==> config.mk <==
export PLATFORM = ihp-sg13g2
export DESIGN_NAME = ahb_addr_decoder
export DESIGN_NICKNAME = d
export VERILOG_FILES = /design/src/rtl/bus_pkg.sv /design/src/rtl/ahb_default_slave.sv /design/src/rtl/ahb_addr_decoder.sv
export SDC_FILE = /design/constraint.sdc
export NUM_CORES = 1
export LEC_CHECK = 0
export BUFFER_PORTS_ARGS = -buffer_cell sg13g2_buf_2
export CORE_AREA = 30 30 93 96
export DETAILED_ROUTE_END_ITERATION = 7
export DIE_AREA = 0 0 123 126
export PLACE_DENSITY = 0.51
export SYNTH_ARGS = -nofsm -noshare
export SYNTH_HDL_FRONTEND = slang
export SYNTH_SLANG_ARGS = --single-unit
==> constraint.sdc <==
create_clock -name CLK -period 0.8 [get_ports CLK]
set_input_delay 0.04 -clock CLK [delete_from_list [all_inputs] [get_ports CLK]]
set_output_delay 0.04 -clock CLK [all_outputs]
set_load 0.05 [all_outputs]
==> src/rtl/bus_pkg.sv <==
// Shared system-bus encodings (HTRANS, HRESP, data-phase select) and the default
// three-slave address map.
package bus_pkg;

   typedef enum logic [1:0] {
      HTRANS_IDLE   = 2'b00,
      HTRANS_BUSY   = 2'b01,
      HTRANS_NONSEQ = 2'b10,
      HTRANS_SEQ    = 2'b11
   } htrans_t;

   typedef enum logic [1:0] {
      HRESP_OKAY  = 2'b00,
      HRESP_ERROR = 2'b01,
      HRESP_RETRY = 2'b10,
      HRESP_SPLIT = 2'b11
   } hresp_t;

   typedef enum logic [1:0] {
      SEL_NONE = 2'b00,
      SEL_S1   = 2'b01,
      SEL_S2   = 2'b10,
      SEL_S3   = 2'b11
   } sel_t;

   localparam logic [31:0] MAP_S1_BASE = 32'h0000_0000;
   localparam logic [31:0] MAP_S1_MASK = 32'hF000_0000;
   localparam logic [31:0] MAP_S2_BASE = 32'h1000_0000;
   localparam logic [31:0] MAP_S2_MASK = 32'hF000_0000;
   localparam logic [31:0] MAP_S3_BASE = 32'h2000_0000;
   localparam logic [31:0] MAP_S3_MASK = 32'hF000_0000;

endpackage

==> src/rtl/ahb_default_slave.sv <==
// Default slave: answers active transfers to unmapped addresses with a two-cycle
// ERROR response; outputs are registered alongside the state.
module ahb_default_slave
   import bus_pkg::*;
(
   input  logic       CLK,
   input  logic       RST,
   input  logic       HREADY,
   input  logic [1:0] HTRANS,
   input  logic       hit_none,
   output logic       HREADYOUT_DEF,
   output logic [1:0] HRESP_DEF
);

   typedef enum logic [1:0] {
      ST_IDLE = 2'b00,
      ST_ERR1 = 2'b01,
      ST_ERR2 = 2'b10
   } state_t;

   state_t state_p1;
   logic   err_start;
   logic   unused_htrans0;

   // Only NONSEQ/SEQ (HTRANS[1]) count as active; IDLE/BUSY get a zero-wait OKAY.
   assign err_start      = HREADY & HTRANS[1] & hit_none;
   assign unused_htrans0 = HTRANS[0];

   always_ff @(posedge CLK) begin
      if (RST) begin
         state_p1      <= ST_IDLE;
         HREADYOUT_DEF <= 1'b1;
         HRESP_DEF     <= HRESP_OKAY;
      end else begin
         case (state_p1)
            ST_ERR1: begin
               state_p1      <= ST_ERR2;
               HREADYOUT_DEF <= 1'b1;
               HRESP_DEF     <= HRESP_ERROR;
            end
            default: begin
               if (err_start) begin
                  state_p1      <= ST_ERR1;
                  HREADYOUT_DEF <= 1'b0;
                  HRESP_DEF     <= HRESP_ERROR;
               end else begin
                  state_p1      <= ST_IDLE;
                  HREADYOUT_DEF <= 1'b1;
                  HRESP_DEF     <= HRESP_OKAY;
               end
            end
         endcase
      end
   end

endmodule

==> src/rtl/ahb_addr_decoder.sv <==
// Address-phase decoder for the three-slave bus: combinational HSEL lines, a
// registered data-phase SEL, and the built-in default slave.
module ahb_addr_decoder
   import bus_pkg::*;
#(
   parameter logic [31:0] S1_BASE = MAP_S1_BASE,
   parameter logic [31:0] S1_MASK = MAP_S1_MASK,
   parameter logic [31:0] S2_BASE = MAP_S2_BASE,
   parameter logic [31:0] S2_MASK = MAP_S2_MASK,
   parameter logic [31:0] S3_BASE = MAP_S3_BASE,
   parameter logic [31:0] S3_MASK = MAP_S3_MASK
)
(
   input  logic        CLK,
   input  logic        RST,
   input  logic [31:0] HADDR,
   input  logic [1:0]  HTRANS,
   input  logic        HREADY,
   output logic        HSEL_1,
   output logic        HSEL_2,
   output logic        HSEL_3,
   output logic [1:0]  SEL,
   output logic        HREADYOUT_DEF,
   output logic [1:0]  HRESP_DEF
);

   logic       hit1, hit2, hit3, hit_none;
   sel_t       sel_nxt;
   logic [1:0] sel_p1;

   assign hit1     = (HADDR & S1_MASK) == (S1_BASE & S1_MASK);
   assign hit2     = (HADDR & S2_MASK) == (S2_BASE & S2_MASK);
   assign hit3     = (HADDR & S3_MASK) == (S3_BASE & S3_MASK);
   assign hit_none = ~(hit1 | hit2 | hit3);

   // Overlapping regions resolve slave1 > slave2 > slave3.
   assign HSEL_1 = hit1;
   assign HSEL_2 = hit2 & ~hit1;
   assign HSEL_3 = hit3 & ~hit1 & ~hit2;

   always_comb begin
      sel_nxt = SEL_NONE;
      if (hit3) sel_nxt = SEL_S3;
      if (hit2) sel_nxt = SEL_S2;
      if (hit1) sel_nxt = SEL_S1;
   end

   // Data-phase boundary: SEL holds through wait states so a stalled slave keeps the mux.
   always_ff @(posedge CLK) begin
      if (RST)
         sel_p1 <= SEL_NONE;
      else if (HREADY)
         sel_p1 <= sel_nxt;
   end

   assign SEL = sel_p1;

   ahb_default_slave u_default_slave (
      .CLK           (CLK),
      .RST           (RST),
      .HREADY        (HREADY),
      .HTRANS        (HTRANS),
      .hit_none      (hit_none),
      .HREADYOUT_DEF (HREADYOUT_DEF),
      .HRESP_DEF     (HRESP_DEF)
   );

endmodule

==> ihp-sg13g2_excerpts/config.mk <==
# From ihp-sg13g2/config.mk (excerpt)
# A value set with ?= is a default, which the design's own settings replace.
export DONT_USE_CELLS += \
sg13g2_lgcp_1 \
sg13g2_sighold \
sg13g2_slgcp_1 \
sg13g2_dfrbp_2
export CORE_MARGIN ?= 17.5
export PLACE_DENSITY ?= 0.65
export MIN_ROUTING_LAYER    ?= Metal2
export MAX_ROUTING_LAYER    ?= Metal5
==> ihp-sg13g2_excerpts/tech.lef <==
# From ihp-sg13g2/lef/sg13g2_tech.lef (excerpt)
LAYER Metal2
  TYPE ROUTING ;
  DIRECTION VERTICAL ;
  PITCH 0.48 ;
  WIDTH 0.20 ;
END Metal2
LAYER Metal3
  TYPE ROUTING ;
  DIRECTION HORIZONTAL ;
  PITCH 0.42 ;
  WIDTH 0.20 ;
END Metal3
LAYER Metal4
  TYPE ROUTING ;
  DIRECTION VERTICAL ;
  PITCH 0.48 ;
  WIDTH 0.20 ;
END Metal4
LAYER Metal5
  TYPE ROUTING ;
  DIRECTION HORIZONTAL ;
  PITCH 0.42 ;
  WIDTH 0.20 ;
END Metal5
# From ihp-sg13g2/lef/sg13g2_stdcell.lef (excerpt)
SITE CoreSite
  CLASS CORE ;
  SIZE 0.48 BY 3.78 ;
END CoreSite
==> ihp-sg13g2_excerpts/setRC.tcl <==
# From ihp-sg13g2/setRC.tcl (excerpt)
# kohm/um and pF/um, for estimates until the routed wires are extracted.
set_layer_rc -layer Metal2 -resistance 2.53519E-03 -capacitance 1.69121E-04
set_layer_rc -layer Metal3 -resistance 1.54329E-03 -capacitance 1.82832E-04
set_layer_rc -layer Metal4 -resistance 6.31424E-04 -capacitance 1.66454E-04
set_layer_rc -layer Metal5 -resistance 6.84051E-04 -capacitance 8.57431E-05
set_wire_rc -signal -resistance 2.07259E-03 -capacitance 1.73072E-04
set_wire_rc -clock -resistance 2.48603E-03 -capacitance 1.44812E-04
==> ihp-sg13g2_excerpts/cells.lib <==
/* An excerpt, not the whole library; the values are those that the flow read. Cells: for some kinds
   of gate, the type with the most instances after synthesis of the first run. Some cells of the
   worst setup path after synthesis of the first run are included. Delay tables are given for some
   arcs of that path, cut to the rows and columns near its slews and loads. Everything else is left
   out. */
/* ihp-sg13g2/lib/sg13g2_stdcell_typ_1p20V_25C.lib */
library (sg13g2_stdcell_typ_1p20V_25C) {
  delay_model : table_lookup;
  capacitive_load_unit (1,pf);
  leakage_power_unit : "1pW";
  time_unit : "1ns";
  voltage_unit : "1V";
  input_threshold_pct_fall : 50;
  input_threshold_pct_rise : 50;
  nom_temperature : 25;
  nom_voltage : 1.2;
  output_threshold_pct_fall : 50;
  output_threshold_pct_rise : 50;
  slew_lower_threshold_pct_fall : 20;
  slew_lower_threshold_pct_rise : 20;
  slew_upper_threshold_pct_fall : 80;
  slew_upper_threshold_pct_rise : 80;
  operating_conditions (sg13g2_stdcell_typ_1p20V_25C) {
    process : 1;
    temperature : 25;
    voltage : 1.2;
  }
  lu_table_template (TIMING_DELAY_7x7ds1) {
    variable_1 : input_net_transition;
    variable_2 : total_output_net_capacitance;
  }
  cell (sg13g2_a21oi_1) {
    area : 9.072;
    cell_leakage_power : 114.477;
    pin (Y) {
      direction : "output";
      function : "!((A1*A2)+B1)";
    }
    pin (A1) {
      direction : "input";
      capacitance : 0.00301392;
      rise_capacitance : 0.00298592;
      fall_capacitance : 0.00304192;
    }
    pin (A2) {
      direction : "input";
      capacitance : 0.00304949;
      rise_capacitance : 0.00309582;
      fall_capacitance : 0.00300316;
    }
    pin (B1) {
      direction : "input";
      capacitance : 0.00287829;
      rise_capacitance : 0.0029488;
      fall_capacitance : 0.00280779;
    }
  }
  cell (sg13g2_and2_1) {
    area : 9.072;
    cell_leakage_power : 137.61;
    pin (X) {
      direction : "output";
      function : "(A*B)";
    }
    pin (A) {
      direction : "input";
      capacitance : 0.00254256;
      rise_capacitance : 0.00254437;
      fall_capacitance : 0.00254074;
    }
    pin (B) {
      direction : "input";
      capacitance : 0.00253612;
      rise_capacitance : 0.0025895;
      fall_capacitance : 0.00248274;
    }
  }
  cell (sg13g2_dfrbpq_1) {
    area : 48.9888;
    cell_leakage_power : 510.516;
    pin (Q) {
      direction : "output";
      function : "IQ";
    }
    pin (CLK) {
      direction : "input";
      capacitance : 0.00276968;
      rise_capacitance : 0.00296935;
      fall_capacitance : 0.00253673;
    }
    pin (D) {
      direction : "input";
      capacitance : 0.00141962;
      rise_capacitance : 0.00140953;
      fall_capacitance : 0.00142972;
    }
    pin (RESET_B) {
      direction : "input";
      capacitance : 0.00508666;
      rise_capacitance : 0.00509659;
      fall_capacitance : 0.00507838;
    }
    ff (IQ,IQN) {
      clear : "RESET_B'";
      clocked_on : "CLK";
      next_state : "D";
    }
  }
  cell (sg13g2_inv_1) {
    area : 5.4432;
    pin (Y) {
      direction : "output";
      function : "!(A)";
      timing () {
        related_pin : "A";
        timing_sense : negative_unate;
        timing_type : combinational;
        cell_fall (TIMING_DELAY_7x7ds1) {
          index_1 ("0.0186, 0.0966");
          index_2 ("0.001, 0.0234, 0.039");
          values ( \
            "0.0198838, 0.0721482, 0.106608", \
            "0.0396842, 0.11785, 0.155482" \
          );
        }
      }
    }
    pin (A) {
      direction : "input";
      capacitance : 0.00286745;
      rise_capacitance : 0.0029192;
      fall_capacitance : 0.00281571;
    }
  }
  cell (sg13g2_nand2b_1) {
    area : 9.072;
    cell_leakage_power : 128.618;
    pin (Y) {
      direction : "output";
      function : "!(!A_N*B)";
    }
    pin (A_N) {
      direction : "input";
      capacitance : 0.00224218;
      rise_capacitance : 0.0022721;
      fall_capacitance : 0.00221226;
    }
    pin (B) {
      direction : "input";
      capacitance : 0.00302537;
      rise_capacitance : 0.00314371;
      fall_capacitance : 0.00290704;
    }
  }
  cell (sg13g2_nor4_1) {
    area : 10.8864;
    pin (Y) {
      direction : "output";
      function : "!(A+B+C+D)";
      timing () {
        related_pin : "B";
        timing_sense : negative_unate;
        timing_type : combinational;
        cell_rise (TIMING_DELAY_7x7ds1) {
          index_1 ("0.0186, 0.0966");
          index_2 ("0.0234, 0.039, 0.0648, 0.108");
          values ( \
            "0.377816, 0.561058, 0.863887, 1.37066", \
            "0.404107, 0.587948, 0.891238, 1.39861" \
          );
        }
      }
    }
    pin (A) {
      direction : "input";
      capacitance : 0.00298675;
      rise_capacitance : 0.0029524;
      fall_capacitance : 0.00302109;
    }
    pin (B) {
      direction : "input";
      capacitance : 0.003003;
      rise_capacitance : 0.00299387;
      fall_capacitance : 0.00301212;
    }
    pin (C) {
      direction : "input";
      capacitance : 0.00297233;
      rise_capacitance : 0.00298617;
      fall_capacitance : 0.00295848;
    }
    pin (D) {
      direction : "input";
      capacitance : 0.00283259;
      rise_capacitance : 0.00292446;
      fall_capacitance : 0.00274073;
    }
  }
}
# Cells and area after synthesis of the first run, for the excerpt's cell types
# synth_cell_usage
cell_type	count	area_um2
dfrbpq_1	6	293.9
a21oi_1	2	18.1
and2_1	2	18.1
nand2b_1	2	18.1
nor4_1	1	10.9
inv_1	1	5.4
types not in the excerpt (13)	16	156.0
total	30	520.7

# Worst setup path after synthesis of the first run, arc by arc
# OpenSTA, ideal clock, no wires.
# synth_launch
path_kind	input to output
input_arrival_ns	0.0400
# synth_arcs
cell_type	pins	edge_in_out	input_slew_ns	load_pF	cell_delay_ns	out_arrival_ns
inv_1	A -> Y	rise -> fall	0.0000	0.0030	0.0193	0.0593
nor4_1	B -> Y	fall -> rise	0.0127	0.0500	0.6881	0.7474
# synth_capture
t_arrival_ns	0.7474
required_ns	0.7600
setup_slack_ns	0.0126

==> metrics, run 1 <==
Vias/cell=4.49; Worst setup EP type=output pin; slowest cell delay on critical path=0.15 ns; setup TNS=0 ns; Place WS=0.221 ns; # diodes=0; first-pass GRT wire length=1.71 mm; commonest non-fill, non-tap cell in the layout=buf_2; synthesized area=521 um2; Num CTS Buffers=3; CP Data Arrival Time=0.52 ns; top post-synthesis cells by area=dfrbpq_1 56%, a21oi_1 3.5%, and2_1 3.5%, nand2b_1 3.5%, nor2b_1 3.5%; TritonCTS clock tree=built; starting density of the core=0.130; die height=126 um; sequential area share after synthesis=0.564; Placed Area=677 um2; critical path's slowest cell=buf_2; slew at the pin closest to its max-slew limit=0.127 ns; DRT antenna net count=0; most frequent cells in the layout=17 x buf_2, 6 x dfrbpq_1, 6 x tiehi; CP Cell Sequence=buf_2 -> nor3_2 -> nor2b_1 -> buf_2; Post-Route Skew=0.00114 ns; H-tree levels=1; nets@finish=90; Clock Latency Late Sink=0.14 ns; max_cap viols=0; Synth Warn #=1; max-fanout violation count=0; drc violations=0; Die Area=15500 um2; Synth area leader=dfrbpq_1; Power Total=0.624 mW; post-CTS sizing=0; Final Hold Fails=0; Worst Setup Start Kind=primary input; relative slew slack=0.949; Setup-failing EPs final=0; initial detailed-routing violation count=2; post-synth top area share=0.564; worst hold path type=in2reg; CP Max Fanout=4; share of cells above drive strength 1=0.392; I/O Pins=45; Req. time, crit path=0.76 ns; Die Wd=123 um; Worst-path clk slew=0.04 ns; outcome=finished clean; Sink Count=6; Routability Congestion=0.525; CP Buf/Inv Count=2; CTS max path bufs=2; Tmin final=0.562 ns; Final period util=0.703; maximum vdd ir drop=773 uV; number of global-route vias before repair=265; hold_buf cts=0; worst setup path class=in2out; Core Area=4010 um2; RSZ-0062 raised after global routing=no; Area Growth Syn to Fin=35.2%; final instance area=704 um2; most frequent cell on the critical path=buf_2; largest net degree at the start of global routing=6; PD cells=886 nW/um2; setup slack after layout=0.238 ns; Placed Cells incl. Taps=48; crit-path leading delay family=simple AND/OR/NAND/NOR gates; LEAKAGE=205 nW; fin cells=51; FMAX=1780 MHz; DR WL/cell=23.7 um; Synth Instances=30; final WL=1.21 mm; Tap Cells=0; grt ovf=0; DRT Pass-1 Iters=2; port buffer count=14; Avg Cell Area, Syn=17.4 um2; DP HPWL=1.08 mm; Final Max Tran Viols=0; via count=229; row count=17; Distinct cells, synth=19; Synth Register Bits=6; initial antenna violation count=0; All-Layer GR Usage=0.0114; Setup Buffers After CTS=0; Root Driver=buf_2
## synthesized netlist by cell type
library cell  instances
tiehi                 1
xor2_1                1
inv_1                 1
nor2_1                2
nor4_1                1
nor3_2                1
dfrbpq_1              6
nand2b_1              2
nand3_1               1
nor2_2                1
or2_1                 1
buf_1                 1
nor2b_1               2
a21oi_1               2
and2_1                2
tielo                 1
nand2_1               2
a21oi_2               1
nand3b_1              1
## registers in the layout, summed over array words and instances (netlist names)
signal / cells
SEL: 2
u_default_slave.state_p1: 2
u_default_slave.HREADYOUT_DEF: 1
u_default_slave.HRESP_DEF: 1
## where the power goes
group	internal (mW)	switching (mW)
Sequential	0.412	0.00160
Combinational	0.0256	0.0475
Clock	0.0735	0.0634
Total	0.511	0.112
## worst paths after layout
check / end / start / cells after the start / slack [ns]
hold / removal: SEL[1] / RST / 2 / 0.03
setup reg to reg: u_default_slave.HRESP_DEF[0] / u_default_slave.state_p1[1] / 3 / 0.25
setup / recovery: HSEL_1 / HADDR[28] / 4 / 0.24
hold reg to reg: SEL[1] / SEL[1] / 2 / 0.30
## cells by family (layout without fill, tap and decap cells)
family          after synthesis  count (layout)  share of synthesized area
simple gates                 16              16                      0.293
other cells                   2               7                     0.0279
xor+xnor                      1               1                     0.0279
flops                         6               6                      0.564
buf+inv                       2              18                     0.0244
compound gates                3               3                     0.0627
## layer usage
metal / vias to the layer above / GRT usage / wire length (um)
Metal2: 94 / 0.0227 / 538
Metal1: 135 / - / -
Metal3: 0 / 0.0227 / 672
Metal5: - / 0 / 0
Metal4: 0 / 0 / 0
## through the flow
stage / hold slack, ns / util
global placement: 0.183 / 0.169
CTS: 0.0294 / 0.176
floorplan: 0.0927 / -
finish: 0.0342 / 0.176
detailed placement: 0.184 / 0.169
global route: 0.0273 / 0.176
## final cells by class
type	instances	area [um2]
clock buffer	3	27.2
fill	309	3310
inverter	1	5.44
sequential	6	294
timing repair buffer	14	127
tie	7	50.8
multi-input combinational	20	200
(Power assumes the default switching activity.)
==> inputs of run 2 (changes only) <==
Settings changed: PLACE_DENSITY 0.51 to 0.5.
==> run 2 against run 1 <==
  * Sequential power barely moved
  * Sequential cell count is the same
  * Combinational power barely moved
  * Global-route usage about the same
  * Power down 0.25%
  * Clock skew fell by 0.00098 ns
  * Non-clock buffer count is the same
  * Register-to-register slack hardly changed
  * Die area stayed put
  * First-iteration DRC count unchanged
  * Clock-buffer cell count did not move
  * Critical endpoint unchanged
  * Largest cell class unchanged
==> metrics, run 2 (synthesized netlist as in run 1, its figures left out) <==
I/O Pins=45; row count=17; outcome=finished clean; CP Max Fanout=4; FMAX=1780 MHz; Vias/cell=4.57; grt ovf=0; Die Wd=123 um; reg2reg path depth=3; initial detailed-routing violation count=2; CP Capture Point=HSEL_1; reg-to-reg startpoint=u_default_slave.state_p1[1]; Worst-path clk slew=0.04 ns; LEAKAGE=206 nW; Seq pwr share=0.665; worst setup path class=in2out; worst hold path type=in2reg; DP HPWL=1.06 mm; Worst setup EP type=output pin; Finished Core Util=0.176; port buffer count=14; CP Data Arrival Time=0.52 ns; Final period util=0.701; commonest non-fill, non-tap cell in the layout=buf_2; max-fanout violation count=0; Sink Count=6; setup slack, reg-to-reg=0.25 ns; Post-Route Skew=0.000162 ns; most frequent cells in the layout=17 x buf_2, 6 x dfrbpq_1, 6 x tiehi; Comb power frac=0.118; share of cells above drive strength 1=0.392; Worst Setup Start Kind=primary input; setup TNS=0 ns; DRT antenna net count=0; Req. time, crit path=0.76 ns; relative slew slack=0.950; All-Layer GR Usage=0.0117; WL Metal4=0 um; post-CTS sizing=0; Setup-failing EPs final=0; routed wl Metal3=683 um; Tmin final=0.561 ns; via count=233; hold_buf cts=0; DRT Metal2 WL=512 um; RSZ-0062 raised after global routing=no; PD cells=884 nW/um2; Core Area=4010 um2; # diodes=0; nets@finish=90; P_int=0.511 mW; Final Max Tran Viols=0; starting density of the core=0.130; maximum vdd ir drop=856 uV; DR WL/cell=23.5 um; slew at the pin closest to its max-slew limit=0.127 ns; FF/Latch Area=294 um2; Worst Setup SP=HADDR[28]; NetSw=0.111 mW; RR Endpoint=u_default_slave.HRESP_DEF[0]; largest net degree at the start of global routing=6; Area Growth Syn to Fin=35.2%; die height=126 um; Die Area=15500 um2; initial antenna violation count=0; Clock Latency Late Sink=0.14 ns; Sw Ratio=0.178; final hold slack=0.0339 ns; Setup Buffers After CTS=0; H-tree levels=1; Tap Cells=0; final WL=1.20 mm; Power Total=0.622 mW; first-pass GRT wire length=1.81 mm; Worst Hold Depth=2; multi-input logic area=200 um2; Clock Power Share=0.217; Num CTS Buffers=3; Final Hold Fails=0; DRT Pass-1 Iters=2; CTS max path bufs=2; TritonCTS clock tree=built; Routability Congestion=0.516; max_cap viols=0; Root Driver=buf_2; drc violations=0; final-layout fill cell count=307; number of global-route vias before repair=285
==> run 2: metal layers <==
layer | track usage | vias to the layer above | share of wire
Metal4 | 0 | 0 | 0
Metal1 | - | 135 | -
Metal2 | 0.0218 | 98 | 0.43
Metal5 | 0 | - | 0
Metal3 | 0.0243 | 0 | 0.57
==> run 2: worst min path at each step <==
stage | from | endpoint | slack, ns
3_3_place_gp | RST | SEL[1] | 0.18
5_1_grt | RST | SEL[1] | 0.03
2_1_floorplan | RST | SEL[1] | 0.09
3_5_place_dp | RST | SEL[1] | 0.18
6_report | RST | SEL[1] | 0.03
4_1_cts | RST | SEL[1] | 0.03
==> run 2: stage by stage <==
step | setup WS [ns] | cells | cell area (um2)
2_1_floorplan | 0.0126 | 35 | 557
5_1_grt | 0.176 | 51 | 704
3_3_place_gp | 0.229 | 48 | 677
6_report | 0.239 | 51 | 704
3_5_place_dp | 0.220 | 48 | 677
4_1_cts | 0.219 | 51 | 704
==> run 2: final cells by class <==
type	count	area share
clock buffer	3	0.0387
inverter	1	0.00773
multi-input combinational	20	0.284
sequential	6	0.418
tie	7	0.0722
timing repair buffer	14	0.180
==> run 2: critical path: stages <==
cell	delay (ns)
buf_2	0.08
nor3_2	0.13
nor2b_1	0.12
buf_2	0.15
==> run 2: power groups by stage <==
stage	Combinational, mW	Sequential [mW]	Clock (mW)
after floorplan	0.0317	0.430	0
after global placement	0.0729	0.418	0
after global routing	0.0799	0.414	0.151
after detailed placement	0.0740	0.418	0
final	0.0732	0.414	0.135
after CTS	0.0742	0.414	0.140
